### config.mk
export PLATFORM = asap7
export DESIGN_NAME = vga_timing
export DESIGN_NICKNAME = d
export VERILOG_FILES = /design/src/rtl/vga_timing.sv
export SDC_FILE = /design/constraint.sdc
export NUM_CORES = 1
export LEC_CHECK = 0
export BUFFER_PORTS_ARGS = -buffer_cell BUFx2_ASAP7_75t_R
export CORE_AREA = 1 1 8.2 7.7
export CORNER = TC
export DETAILED_ROUTE_END_ITERATION = 10
export DIE_AREA = 0 0 9.2 8.7
export GPL_ROUTABILITY_DRIVEN = 1
export PLACE_DENSITY = 0.74
export SLEW_MARGIN = 25
export SYNTH_ARGS = -nofsm -noshare
export SYNTH_HDL_FRONTEND = slang
export SYNTH_SLANG_ARGS = --single-unit
export TNS_END_PERCENT = 50
### constraint.sdc
# times in ps, capacitances in fF
create_clock -name clk -period 790 [get_ports clk]
set_input_delay 0 -clock clk [delete_from_list [all_inputs] [get_ports clk]]
set_output_delay 0 -clock clk [all_outputs]
set_load 1 [all_outputs]
### src/rtl/vga_timing.sv
// Free-running VGA raster timing generator: position counters, sync, blanking and strobes.
// Optional macro VGA_TIMING_FRAME_COUNT_EN adds an 8-bit frame counter output.
module vga_timing #(
    parameter int H_VIEW  = 640,
    parameter int H_FRONT = 16,
    parameter int H_SYNC  = 96,
    parameter int H_BACK  = 48,
    parameter int V_VIEW  = 480,
    parameter int V_FRONT = 10,
    parameter int V_SYNC  = 2,
    parameter int V_BACK  = 33,
    parameter int FETCH_H = 408
) (
    input  logic       clk,
    input  logic       reset,
    output logic       hsync,
    output logic       vsync,
    output logic [9:0] hpos,
    output logic [9:0] vpos,
    output logic       hmax,
    output logic       vmax,
    output logic       visible,
    output logic       line_fetch,
    output logic       frame_start
`ifdef VGA_TIMING_FRAME_COUNT_EN
    ,
    output logic [7:0] frame_count
`endif
);

    localparam int H_TOTAL = H_VIEW + H_FRONT + H_SYNC + H_BACK;
    localparam int V_TOTAL = V_VIEW + V_FRONT + V_SYNC + V_BACK;

    generate
        if (H_TOTAL > 1024 || V_TOTAL > 1024 || FETCH_H >= H_TOTAL) begin : g_bad_params
            $error("vga_timing: totals must not exceed 1024 and FETCH_H must be below H_TOTAL");
        end
    endgenerate

    // Decode thresholds are 11 bits wide so a sync end equal to 1024 still compares correctly.
    localparam logic [10:0] H_LAST   = 11'(H_TOTAL - 1);
    localparam logic [10:0] V_LAST   = 11'(V_TOTAL - 1);
    localparam logic [10:0] H_VIS    = 11'(H_VIEW);
    localparam logic [10:0] V_VIS    = 11'(V_VIEW);
    localparam logic [10:0] HS_START = 11'(H_VIEW + H_FRONT);
    localparam logic [10:0] HS_END   = 11'(H_VIEW + H_FRONT + H_SYNC);
    localparam logic [10:0] VS_START = 11'(V_VIEW + V_FRONT);
    localparam logic [10:0] VS_END   = 11'(V_VIEW + V_FRONT + V_SYNC);
    localparam logic [10:0] FETCH    = 11'(FETCH_H);
    localparam logic        FETCH_AT_ZERO = (FETCH_H == 0);

    logic [9:0] hpos_q, hpos_d;
    logic [9:0] vpos_q, vpos_d;
    logic       hsync_q, hsync_d;
    logic       vsync_q, vsync_d;
    logic       hmax_q, hmax_d;
    logic       vmax_q, vmax_d;
    logic       visible_q, visible_d;
    logic       line_fetch_q, line_fetch_d;
    logic       frame_start_q, frame_start_d;
    logic [10:0] h_next;
    logic [10:0] v_next;

    // Flags are decoded from the next position so they line up with hpos/vpos with no lag.
    // NOTE: every always_comb output gets a default first, so no path can leave a latch.
    always_comb begin
        hpos_d = hpos_q + 10'd1;
        vpos_d = vpos_q;
        if (hmax_q) begin
            hpos_d = 10'd0;
            vpos_d = vmax_q ? 10'd0 : vpos_q + 10'd1;
        end

        h_next = {1'b0, hpos_d};
        v_next = {1'b0, vpos_d};

        hsync_d       = (h_next >= HS_START) && (h_next < HS_END);
        vsync_d       = (v_next >= VS_START) && (v_next < VS_END);
        hmax_d        = (h_next == H_LAST);
        vmax_d        = (v_next == V_LAST);
        visible_d     = (h_next < H_VIS) && (v_next < V_VIS);
        line_fetch_d  = (h_next == FETCH);
        frame_start_d = (h_next == 11'd0) && (v_next == 11'd0);
    end

    // NOTE: sequential state uses non-blocking assignments so all registers update together.
    always_ff @(posedge clk) begin
        if (reset) begin
            hpos_q        <= 10'd0;
            vpos_q        <= 10'd0;
            hsync_q       <= 1'b0;
            vsync_q       <= 1'b0;
            hmax_q        <= 1'b0;
            vmax_q        <= 1'b0;
            visible_q     <= 1'b1;
            line_fetch_q  <= FETCH_AT_ZERO;
            frame_start_q <= 1'b1;
        end else begin
            hpos_q        <= hpos_d;
            vpos_q        <= vpos_d;
            hsync_q       <= hsync_d;
            vsync_q       <= vsync_d;
            hmax_q        <= hmax_d;
            vmax_q        <= vmax_d;
            visible_q     <= visible_d;
            line_fetch_q  <= line_fetch_d;
            frame_start_q <= frame_start_d;
        end
    end

`ifdef VGA_TIMING_FRAME_COUNT_EN
    logic [7:0] frame_count_q, frame_count_d;

    // Advances on the same edge that both counters wrap, coincident with frame_start.
    always_comb begin
        frame_count_d = frame_count_q;
        if (hmax_q && vmax_q) begin
            frame_count_d = frame_count_q + 8'd1;
        end
    end

    always_ff @(posedge clk) begin
        if (reset) begin
            frame_count_q <= 8'd0;
        end else begin
            frame_count_q <= frame_count_d;
        end
    end

    assign frame_count = frame_count_q;
`endif

    assign hpos        = hpos_q;
    assign vpos        = vpos_q;
    assign hsync       = hsync_q;
    assign vsync       = vsync_q;
    assign hmax        = hmax_q;
    assign vmax        = vmax_q;
    assign visible     = visible_q;
    assign line_fetch  = line_fetch_q;
    assign frame_start = frame_start_q;

endmodule

Yosys cells after proc, flatten, opt, wreduce, memory -nomap -nowiden
Index checks and enable logic that the tools add are counted.

Flip-flop bits (word level): 27. Input bits: 2. Output and inout bits: 27. Logic and storage cells: 29.

Add/sub/neg operators: 2. Magnitude comparators: 6. Equal/unequal tests: 3. Muxes and demuxes: 3. Reductions and logical operators: 6.

Operators with widths (number): $mux W10 (3); $add A10 B1 Y10 const B (2); $eq A10 B10 Y1 const B (2); $logic_not A10 Y1 (2); $lt A10 B10 Y1 const B (2); $lt A10 B9 Y1 const B (2); $eq A10 B9 Y1 const B (1); $ge A10 B10 Y1 const B (1); $ge A10 B9 Y1 const B (1); $logic_and A1 B1 Y1 (4).

Logic depth before layout (Yosys ltp)
Gate-level depths: netlist (run 1).

Depth after elaboration: 5. Depth in mapped cells: 7. Mapped depth without buffers: 5.

Worst setup path after synthesis (run 1)
OpenSTA, ideal clock, no wires.

Path kind: reg2reg. From: reg vpos_q[2] (netlist: vpos[2]). To: reg vsync_q (netlist: vsync). Arrival time: 255.1 ps. Required time: 769.0 ps. Path slack: 514.0 ps. Stages on the path, launching flop included: 7. Buffers on the path: 1. Clock period less this slack: 276.0 ps. Path through: DFFHQNx1 OR5x1 BUFx3 OR3x1 XNOR2x1 NAND2x1 AND5x1.

Word-level cells in the longest chain between the ends: 5. Elaborated cells between the ends (all ways): 6.

RTL lines: start: declaration (line 53) `logic [9:0] vpos_q, vpos_d;`; start signal: assignment (line 100) `vpos_q <= vpos_d;`; $add A10 B1 Y10 (line 71) `vpos_d = vmax_q ? 10'd0 : vpos_q + 10'd1;`; $mux W10 (line 71); $mux W10 * (line 69) `if (hmax_q) begin`; $ge A10 B9 Y1 / $lt A10 B9 Y1 (equally long branches) (line 78) `vsync_d = (v_next >= VS_START) && (v_next < VS_END);`; $logic_and A1 B1 Y1 * (line 78); end signal: assignment (line 102) `vsync_q <= vsync_d;`; end: declaration (line 55) `logic vsync_q, vsync_d;`.

Every way passes the cells marked *; elsewhere a longest branch is shown, timed or not. A chain may end at the register's enable or synchronous reset.

Worst setup path in the final report (run 1)
From: reg hmax_q (netlist: hmax). To: reg vsync_q (netlist: vsync).

Word-level cells in the longest chain between the ends: 3. Elaborated cells between the ends (all ways): 4.

RTL lines: start: declaration (line 56) `logic hmax_q, hmax_d;`; start signal: assignment (line 103) `hmax_q <= hmax_d;`; $mux W10 * (line 69); $ge A10 B9 Y1 / $lt A10 B9 Y1 (equally long branches) (line 78); $logic_and A1 B1 Y1 * (line 78).

Marked as above.

==> summary.md, run 1 <==
| Metric | Value |
|---|---|
| Vias/cell | 6.01 |
| Vias post-DR | 1,443 |
| WL M2 | 152 microns |
| Clock-pin transition on the worst setup and hold timing paths | just under 50 ps |
| Minimum clock period | between 300 and 400 ps |
| Commonest cells after routing, fill and taps aside | BUFx2 (35), INVx1 (32), DFFHQNx1 (27) |
| Design Power | 78.4 uW |
| Least-Margin Pin Slew | 147 ps |
| Worst min-delay path category | in -> reg |
| Post-CTS sizing | 0 |
| Post-CTS Setup Inserts | 0 |
| Root Buffer | BUFx2 |
| Seq/Total Area, Yosys | about two fifths |
| WL M3 | between 150 and 200 microns |
| Max FO, Critical Path | 19 |
| Worst Setup Start Kind | flip-flop |
| Final Instance Area | 24.0 sq um |
| Leak Pwr | between 0.02 and 0.025 uW |
| Post-DR wirelength/cell | approximately 1.5 microns |
| Global-route wire length before repair | 573 microns |
| Initial DRC count | 30 |
| Distinct cells, synth | 30 |
| Grt ovf | 0 |
| Syn_nets | roughly 170 |
| Crit-path slowest cell | DFFHQNx1 |
| DP HPWL | 264 microns |
| Post-CTS Hold Buffers | 4 |
| # placed instances | 232 |
| Core Rows | 24 |
| Max cap viols | 0 |
| Slew Limit Fails | 0 |
| Worst Hold Depth | 5 |
| Clock Sinks | 27 |
| GR Util All Layers | 5.53% |
| Mapped Cells | 163 |
| Worst skew pair latency | 52 ps |
| Final Wtd Congestion | 0.503 |
| Drt total wl | between 300 and 400 microns |
| Final Hold Viols | 0 |
| Yosys reg bits | 27 |
| Post-route antenna net violation count | 0 |
| R2R setup slack | roughly 450 ps |
| Clk buf depth | 2 |
| Syn avg cell area | 0.125 sq um |
| H-tree depth | 1 |
| Clock skew | 5.16 ps |
| Worst path required time | 828 ps |
| Critical Path End Type | flip-flop |
| M4 wire len | 26 microns |
| Final setup vio count | 0 |
| Die Span X | 9.20 microns |
| Netlist Area Pre-Place | 20.3 sq um |
| Core box area | 46.2 sq um |
| DRC Markers | 0 |
| Area Overhead vs Synth | 18.2% |
| Commonest non-fill, non-tap cell in the layout | BUFx2 |
| Starting density of the core | between 40% and 50% |
| Power density cells | around 3300 nW/um^2 |
| Die footprint | around 80 sq um |
| CP peak stage delay | 115 ps |
| Peak Freq | 2930 MHz |
| Final worst path period share | between 40% and 50% |
| Pre-Repair DR Iteration Count | 2 |
| CTS tree | done |
| Dpl cell area | between 20 and 25 sq um |
| RSZ-0062 raised after global routing | no |
| WP depth | 5 |
| Vias in the first global route | 1,270 |
| Bufs and invs on worst path | 0 |
| Non-Filler Instances | 240 |
| Cell family with most CP delay | simple AND/OR/NAND/NOR gates |
| Nets | 195 |
| Total CTS buffers | 3 |
| R2R cell count | 5 |
| WP data arrival | 380 ps |
| IO Pins | 29 |
| Die Span Y | 8.70 microns |
| YS warnings | 1 |
| Critical path, cell by cell | OR5x1 -> OR3x1 -> XNOR2x1 -> NAND2x1 -> AND5x1 |
| Setup tns final | 0 ps |
| Largest net degree at the start of global routing | 20 |
| Maximum vdd drop | 792 uV |
| Port bufs | 28 |
| Crit path kind | reg -> reg |
| N_diodes | 0 |
| Status | completed |
| Slew headroom | a little over half |
| Share of post-route cells with drive strength above 1 | 32.8% |
## state kept, by name, indices dropped and copies added (netlist names)
name / flops
hpos: 10
vpos: 10
frame_start: 1
hmax: 1
hsync: 1
line_fetch: 1
visible: 1
vmax: 1
vsync: 1
## worst paths after layout
kind | from | to
worst max-delay path | hmax | vsync
worst min-delay path | reset | vsync
worst min register to register | hpos[9] | line_fetch
worst max register to register | hmax | vsync
## per-stage QoR
step | worst slack (ps) | util [%] | hold slack [ps]
global placement | 458 | 49.9 | 25.6
detailed placement | 456 | 49.9 | 25.7
finish | 448 | 51.9 | 10.2
floorplan | 514 | - | 21.6
global route | 435 | 51.9 | 8.24
CTS | 450 | 51.9 | 8.58
## metal layers
layer | up-vias | share of wire [%] | global-route usage [%]
M7 | - | 0 | 0
M6 | 0 | 0 | 0
M5 | 0 | 4.9 | 2.77
M4 | 20 | 7.5 | 1.26
M3 | 71 | 43 | 9.44
M2 | 749 | 44 | 13.7
M1 | 603 | - | -
## worst reg2reg max path, stage delays in order, from the launching register on
cell      delay (ps)
DFFHQNx1         115
OR5x1             85
OR3x1             43
XNOR2x1           30
NAND2x1           14
AND5x1            41
## synthesized netlist by cell type, drive strengths merged
cell type / n / share of area (%)
OR5: 3 / 1.7
OR4: 5 / 2.5
NAND2: 9 / 3.9
AOI221: 1 / 1.0
AOI21: 2 / 1.1
DFFHQN: 27 / 39
OR3: 6 / 2.6
NOR2: 8 / 3.4
BUF: 7 / 3.4
OR2: 3 / 1.3
AND3: 12 / 5.2
AO21: 6 / 2.6
AND5: 5 / 2.9
AND4: 4 / 2.0
XNOR2: 5 / 4.0
OA31: 1 / 1.1
OA211: 4 / 2.3
AOI211: 1 / 0.86
AO221: 1 / 0.72
INV: 32 / 6.9
AO31: 1 / 1.1
XOR2: 1 / 0.79
OA21: 2 / 1.0
OAI21: 7 / 4.0
AND2: 10 / 4.6
## report_power, final
group	switching (uW)	internal, uW	total (uW)	leakage, uW
clock network	12.7	16.5	29.2	0.000921
registers	1.49	41.2	42.7	0.00594
logic	3.13	3.37	6.52	0.0160
total	17.4	61.0	78.4	0.0229
## logic make-up after synthesis
kind of cell / count (synthesis) / share of synthesized area, %
xor gates and xnor gates: 6 / 4.81
buffers and inverters: 39 / 10.3
DFF: 27 / 38.8
AOI/OAI and AO/OA: 26 / 15.9
and+or+nand+nor: 65 / 30.2
## area by class of cell
| class | count | area, sq um |
|---|---|---|
| inverters | 32 | 1.40 |
| multi-input cells | 97 | 10.3 |
| fillers | 257 | 22.2 |
| repair buffers | 32 | 2.33 |
| well taps | 48 | 1.40 |
| flip-flops and latches | 27 | 7.87 |
| clock buffers | 4 | 0.656 |
No activity file was read; power rests on OpenSTA's default activity.
==> run 2: changes to the inputs <==
--- a/config.mk
+++ b/config.mk
@@ -11,7 +11,7 @@
 export DETAILED_ROUTE_END_ITERATION = 10
 export DIE_AREA = 0 0 9.2 8.7
 export GPL_ROUTABILITY_DRIVEN = 1
-export PLACE_DENSITY = 0.74
+export PLACE_DENSITY = 0.76
 export SLEW_MARGIN = 25
 export SYNTH_ARGS = -nofsm -noshare
 export SYNTH_HDL_FRONTEND = slang
==> constraint.sdc (replaced) <==
# times in ps, capacitances in fF
create_clock -name clk -period 293 [get_ports clk]
set_input_delay 0 -clock clk [delete_from_list [all_inputs] [get_ports clk]]
set_output_delay 0 -clock clk [all_outputs]
set_load 1 [all_outputs]
==> summary.md, run 2 (synthesized netlist as in run 1, its figures left out) <==
| Metric | Value |
|---|---|
| H-tree depth | 1 (unchanged) |
| CTS tree | done |
| Clk buf depth | 2 (unchanged) |
| Slew Limit Fails | 0 (unchanged) |
| Critical path, cell by cell | OR4x1 -> OR3x1 -> XNOR2x2 -> AND2x2 -> AND4x1 |
| Final Hold Viols | 0 (unchanged) |
| WL M2 | 146 microns (-3.9%) |
| Slew headroom | 80.5% (+27 points) |
| Worst path required time | 331 ps (-498 ps) |
| Maximum vdd drop | 1920 uV (+140%) |
| Least-Margin Pin Slew | 62.4 ps (-84.8 ps) |
| Vias post-DR | 1,529 (+6.0%) |
| Utilization after layout | 53.4% (+1.5 points) |
| Power density cells | 7290 nW/um^2 (+120%) |
| Critical Path End Type | flip-flop |
| Worst min-delay path category | in -> reg |
| Minimum clock period | 278 ps (-63.9 ps) |
| Vias in the first global route | 1,424 (+12%) |
| N_diodes | 0 (unchanged) |
| Worst Setup Start Kind | flip-flop |
| M4 wire len | 22 microns (-15%) |
| RSZ-0062 raised after global routing | no |
| Post-CTS sizing | 0 (unchanged) |
| Vias/cell | 6.07 (+0.91%) |
| IO Pins | 29 (unchanged) |
| Peak Freq | 3600 MHz (+23%) |
| Multi-input gate area | 10.3 sq um (unchanged) |
| Crit-path slowest cell | DFFHQNx1 |
| Fillers | 254 (-1.2%) |
| Max FO, Critical Path | 6 (-13) |
| Area Overhead vs Synth | 21.6% |
| Clock skew | 4.62 ps (-0.534 ps) |
| Core Rows | 24 (unchanged) |
| Post-CTS Setup Inserts | 0 (unchanged) |
| Max cap viols | 0 (unchanged) |
| Drt total wl | 356 microns (+2.3%) |
| Grt ovf | 0 (unchanged) |
| Post-DR wirelength/cell | 1.41 microns (-2.6%) |
| Starting density of the core | 43.9% (unchanged) |
| Status | completed |
| Final Wtd Congestion | 0.484 (-3.9%) |
| Crit path kind | reg -> reg |
| WP data arrival | 316 ps (-65 ps) |
| Clock Sinks | 27 (unchanged) |
| Leak Pwr | 0.0244 uW (+6.8%) |
| GR Util All Layers | 5.56% (+0.036 points) |
| Commonest non-fill, non-tap cell in the layout | BUFx2 |
| Die footprint | 80.0 sq um (unchanged) |
| R2R cell count | 5 (unchanged) |
| Die Span X | 9.20 microns (unchanged) |
| Hold WS | 10.6 ps (+0.465 ps) |
| Core box area | 46.2 sq um (unchanged) |
| Die Span Y | 8.70 microns (unchanged) |
| Total CTS buffers | 3 (unchanged) |
| Share of post-route cells with drive strength above 1 | 36.8% (+4.0 points) |
| Setup tns final | 0 ps (unchanged) |
| Commonest cells after routing, fill and taps aside | BUFx2 (36), INVx1 (32), DFFHQNx1 (27) |
| Final worst path period share | 94.9% (+52 points) |
| Worst Hold Depth | 5 (unchanged) |
| DRC Markers | 0 (unchanged) |
| FF/Latch Area | 7.87 sq um (unchanged) |
| Pre-Repair DR Iteration Count | 4 (+2) |
| Post-route antenna net violation count | 0 (unchanged) |
| Clock-pin transition on the worst setup and hold timing paths | 43 ps (-5 ps) |
| Nets | 207 (+6.2%) |
| Port bufs | 28 (unchanged) |
| Largest net degree at the start of global routing | 19 (-5.0%) |
| Final setup vio count | 0 (unchanged) |
| Initial DRC count | 26 (-13%) |
| Root Buffer | BUFx2 |
| Global-route wire length before repair | 593 microns (+3.5%) |
| CP peak stage delay | 75 ps (-40 ps) |
| WL M3 | 170 microns (+13%) |
| Worst skew pair latency | 50 ps (-2 ps) |
| DP HPWL | 275 microns (+3.9%) |
-- run 2: cell types whose count changed in the layout (fill, tap and decap cells not counted) --
cell,delta
BUFx3,+12
BUFx2,+1
BUFx24,-1
-- run 2: path summary, 6_finish.rpt --
check / startpoint / to / slack, ps
worst min register to register: hpos[9] / line_fetch / 63
worst min-delay path: reset / vsync / 11
worst max register to register: hpos[3] / hsync / 15
worst max-delay path: hpos[3] / hsync / 15
-- run 2: critical path, delay by kind of cell, from the launching register on --
kind / cells / cell delay [ps]
simple gates: 4 / 156
flops: 1 / 75
xor+xnor: 1 / 34
-- run 2: timing repair --
item	4_1_cts	5_1_grt
hold buffers	4	0
endpoints found under the setup margin	0	0
hold endpoints to repair	6	0
-- run 2: through the flow --
step           setup WS [ps]  cell area (sq um)  total power, uW  std cells
2_1_floorplan           17.0               20.3              133        163
3_3_place_gp            23.5               24.1              139        244
3_5_place_dp            21.5               24.1              139        244
4_1_cts                 16.7               24.7              182        252
5_1_grt                 8.15               24.7              185        252
6_report                15.1               24.7              180        252
-- run 2: where the power goes --
part	internal, uW	switching, uW
combinational	11.3	11.3
sequential	111	1.49
clock	14.0	30.8
-- run 2: cell type report --
type | count | share of cell area [%]
repair buffers | 44 | 13.7
inverters | 32 | 5.67
clock buffers | 4 | 1.18
well taps | 48 | 5.67
flip-flops and latches | 27 | 31.9
multi-input cells | 97 | 41.8
-- run 2: layer usage --
| layer | vias to the layer above | global-route usage [%] | share of wire (%) |
|---|---|---|---|
| M1 | 627 | - | - |
| M6 | 0 | 0 | 0 |
| M7 | - | 0 | 0 |
| M4 | 23 | 1.26 | 6.2 |
| M2 | 803 | 12.5 | 41 |
| M5 | 0 | 2.29 | 4.5 |
| M3 | 76 | 10.9 | 48 |
==> run 3: changes to the inputs <==
--- a/config.mk
+++ b/config.mk
@@ -11,6 +11,7 @@
 export DETAILED_ROUTE_END_ITERATION = 10
 export DIE_AREA = 0 0 9.2 8.7
 export GPL_ROUTABILITY_DRIVEN = 1
+export GPL_TIMING_DRIVEN = 0
 export PLACE_DENSITY = 0.76
 export SLEW_MARGIN = 25
 export SYNTH_ARGS = -nofsm -noshare
==> summary.md, run 3 (synthesized netlist as in run 1, its figures left out) <==
| Metric | Value |
|---|---|
| Crit path top cell by count | BUFx3 |
| Vias post-DR | 1,514 (-0.98%) |
| RSZ-0062 raised after global routing | yes |
| Final Wtd Congestion | 0.476 (-1.6%) |
| Post-route antenna net violation count | 0 (unchanged) |
| Largest net degree at the start of global routing | 17 (-2) |
| Slew headroom | 83.0% (+2.5 points) |
| Maximum vdd drop | 3420 uV (+78%) |
| Die Span X | 9.20 microns (unchanged) |
| Max FO, Critical Path | 7 (+1) |
| Area Overhead vs Synth | 28.7% |
| Commonest cells after routing, fill and taps aside | BUFx2 (36), INVx1 (32), DFFHQNx1 (25) |
| GR Util All Layers | 5.78% (+0.21 points) |
| Status | completed |
| IO Pins | 29 (unchanged) |
| Clock-pin transition on the worst setup and hold timing paths | 48 ps (+5 ps) |
| Core box area | 46.2 sq um (unchanged) |
| Bufs and invs on worst path | 2 (+2) |
| DP HPWL | 263 microns (-4.4%) |
| Commonest non-fill, non-tap cell in the layout | BUFx2 |
| Final Instance Area | 26.1 sq um (+5.9%) |
| Nets | 217 (+4.8%) |
| Global-route wire length before repair | 615 microns (+3.7%) |
| Crit path kind | reg -> reg |
| Final setup vio count | 0 (unchanged) |
| Core Rows | 24 (unchanged) |
| M4 wire len | 16 microns (-27%) |
| H-tree depth | 1 (unchanged) |
| Share of post-route cells with drive strength above 1 | 41.6% (+4.8 points) |
| CP peak stage delay | 80 ps (+5 ps) |
| DRC Markers | 0 (unchanged) |
| Crit-path slowest cell | DFFHQNx2 |
| Post-DR wirelength/cell | 1.44 microns (+1.9%) |
| Die Span Y | 8.70 microns (unchanged) |
| Vias/cell | 5.78 (-4.8%) |
| R2R setup slack | 3 ps (-12 ps) |
| Die footprint | 80.0 sq um (unchanged) |
| Critical Path End Type | flip-flop |
| Clock skew | 5.95 ps (+1.32 ps) |
| Leak Pwr | 0.0276 uW (+13%) |
| Clk buf depth | 2 (unchanged) |
| Initial DRC count | 69 (+170%) |
| Total CTS buffers | 3 (unchanged) |
| Peak Freq | 3450 MHz (-4.1%) |
| Max cap viols | 0 (unchanged) |
| Dpl cell area | 23.7 sq um (-1.8%) |
| Slew Limit Fails | 0 (unchanged) |
| Utilization after layout | 56.6% (+3.2 points) |
| Drt total wl | 377 microns (+5.9%) |
| Clock Sinks | 27 (unchanged) |
| Critical path, cell by cell | OR5x1 -> BUFx3 -> OR3x1 -> XNOR2x1 -> BUFx3 -> OAI21x1 -> AO31x2 |
| WP data arrival | 334 ps (+18 ps) |
| Worst path required time | 337 ps (+6 ps) |
| Worst Setup Start Kind | flip-flop |
| Worst skew pair latency | 53 ps (+3 ps) |
| Minimum clock period | 290 ps (+11.8 ps) |
| Pre-Repair DR Iteration Count | 4 (unchanged) |
| WL M2 | 155 microns (+6.2%) |
| WL M3 | 188 microns (+11%) |
| Least-Margin Pin Slew | 54.3 ps (-8.07 ps) |
| Worst min-delay path category | in -> reg |
| Power density cells | 8380 nW/um^2 (+15%) |
| CTS tree | done |
| Starting density of the core | 43.9% (unchanged) |
| Port bufs | 27 (-3.6%) |
| Root Buffer | BUFx2 |
| Hold WS | 10.6 ps (-0.0335 ps) |
| Cell family with most CP delay | simple AND/OR/NAND/NOR gates |
| Final worst path period share | 98.9% (+4.0 points) |
| Vias in the first global route | 1,402 (-1.5%) |
| Final Hold Viols | 0 (unchanged) |
| N_diodes | 0 (unchanged) |
| Grt ovf | 0 (unchanged) |
==> run 3: cell count changes in the layout (fill, tap and decap cells not counted) <==
| cell | before | now |
|---|---|---|
| BUFx3 | 12 | 18 |
| BUFx6f | 0 | 3 |
| DFFHQNx1 | 27 | 25 |
| DFFHQNx2 | 0 | 2 |
| AND3x1 | 11 | 10 |
| AND3x2 | 1 | 2 |
| BUFx24 | 0 | 1 |
| OR4x1 | 5 | 4 |
| OR4x2 | 0 | 1 |
==> run 3: report_power, final <==
part	total [uW]	leakage, uW	switching, uW	internal, uW
Sequential	113	0.00605	2.06	111
Clock	79.9	0.000921	35.5	44.4
Combinational	25.6	0.0206	11.8	13.8
Total	219	0.0276	49.4	169
==> run 3: layer usage <==
layer,global-route usage [%],vias up,part of all wire (%)
M2,12.6,772,41
M4,1.21,24,4.2
M5,2.55,0,4.2
M6,0,0,0
M1,-,647,-
M3,11.6,71,50
M7,0,-,0
==> run 3: repair_timing <==
action / 4_1_cts / 5_1_grt
endpoints found under the hold margin: 11 / 0
gates resized for setup: 0 / 5
setup buffers: 4 / 12
hold buffers: 4 / 0
setup endpoints to repair: 1 / 4
pin swaps: 0 / 6
==> run 3: worst paths after layout <==
check                             start          end  cells after the start
worst max register to register  vpos[3]  frame_start                      7
worst min-delay path              reset        vsync                      5
worst min register to register  hpos[9]   line_fetch                      1
worst max-delay path            vpos[3]  frame_start                      7
==> run 3: tightest hold or removal path, stage by stage <==
cell      delay (ps)
BUFx2             14
BUFx2             16
BUFx2             20
AOI211x1          10
AND5x1            24
==> run 3: cell type report <==
class,instances,area (sq um)
Buffer,7,0.758
Clock buffer,4,0.656
Fill cell,247,20.1
Inverter,32,1.40
Multi-Input combinational cell,97,10.4
Sequential cell,27,7.90
Tap cell,48,1.40
Timing Repair Buffer,47,3.66
==> run 3: metrics by stage <==
stage	setup slack [ps]	power (uW)	std cells	TNS [ps]
floorplan	17.0	133	163	0
global placement	1.54	137	238	0
detailed placement	1.65	137	238	0
CTS	1.10	216	250	0
global route	-5.31	223	262	-9.21
finish	3.28	219	262	0
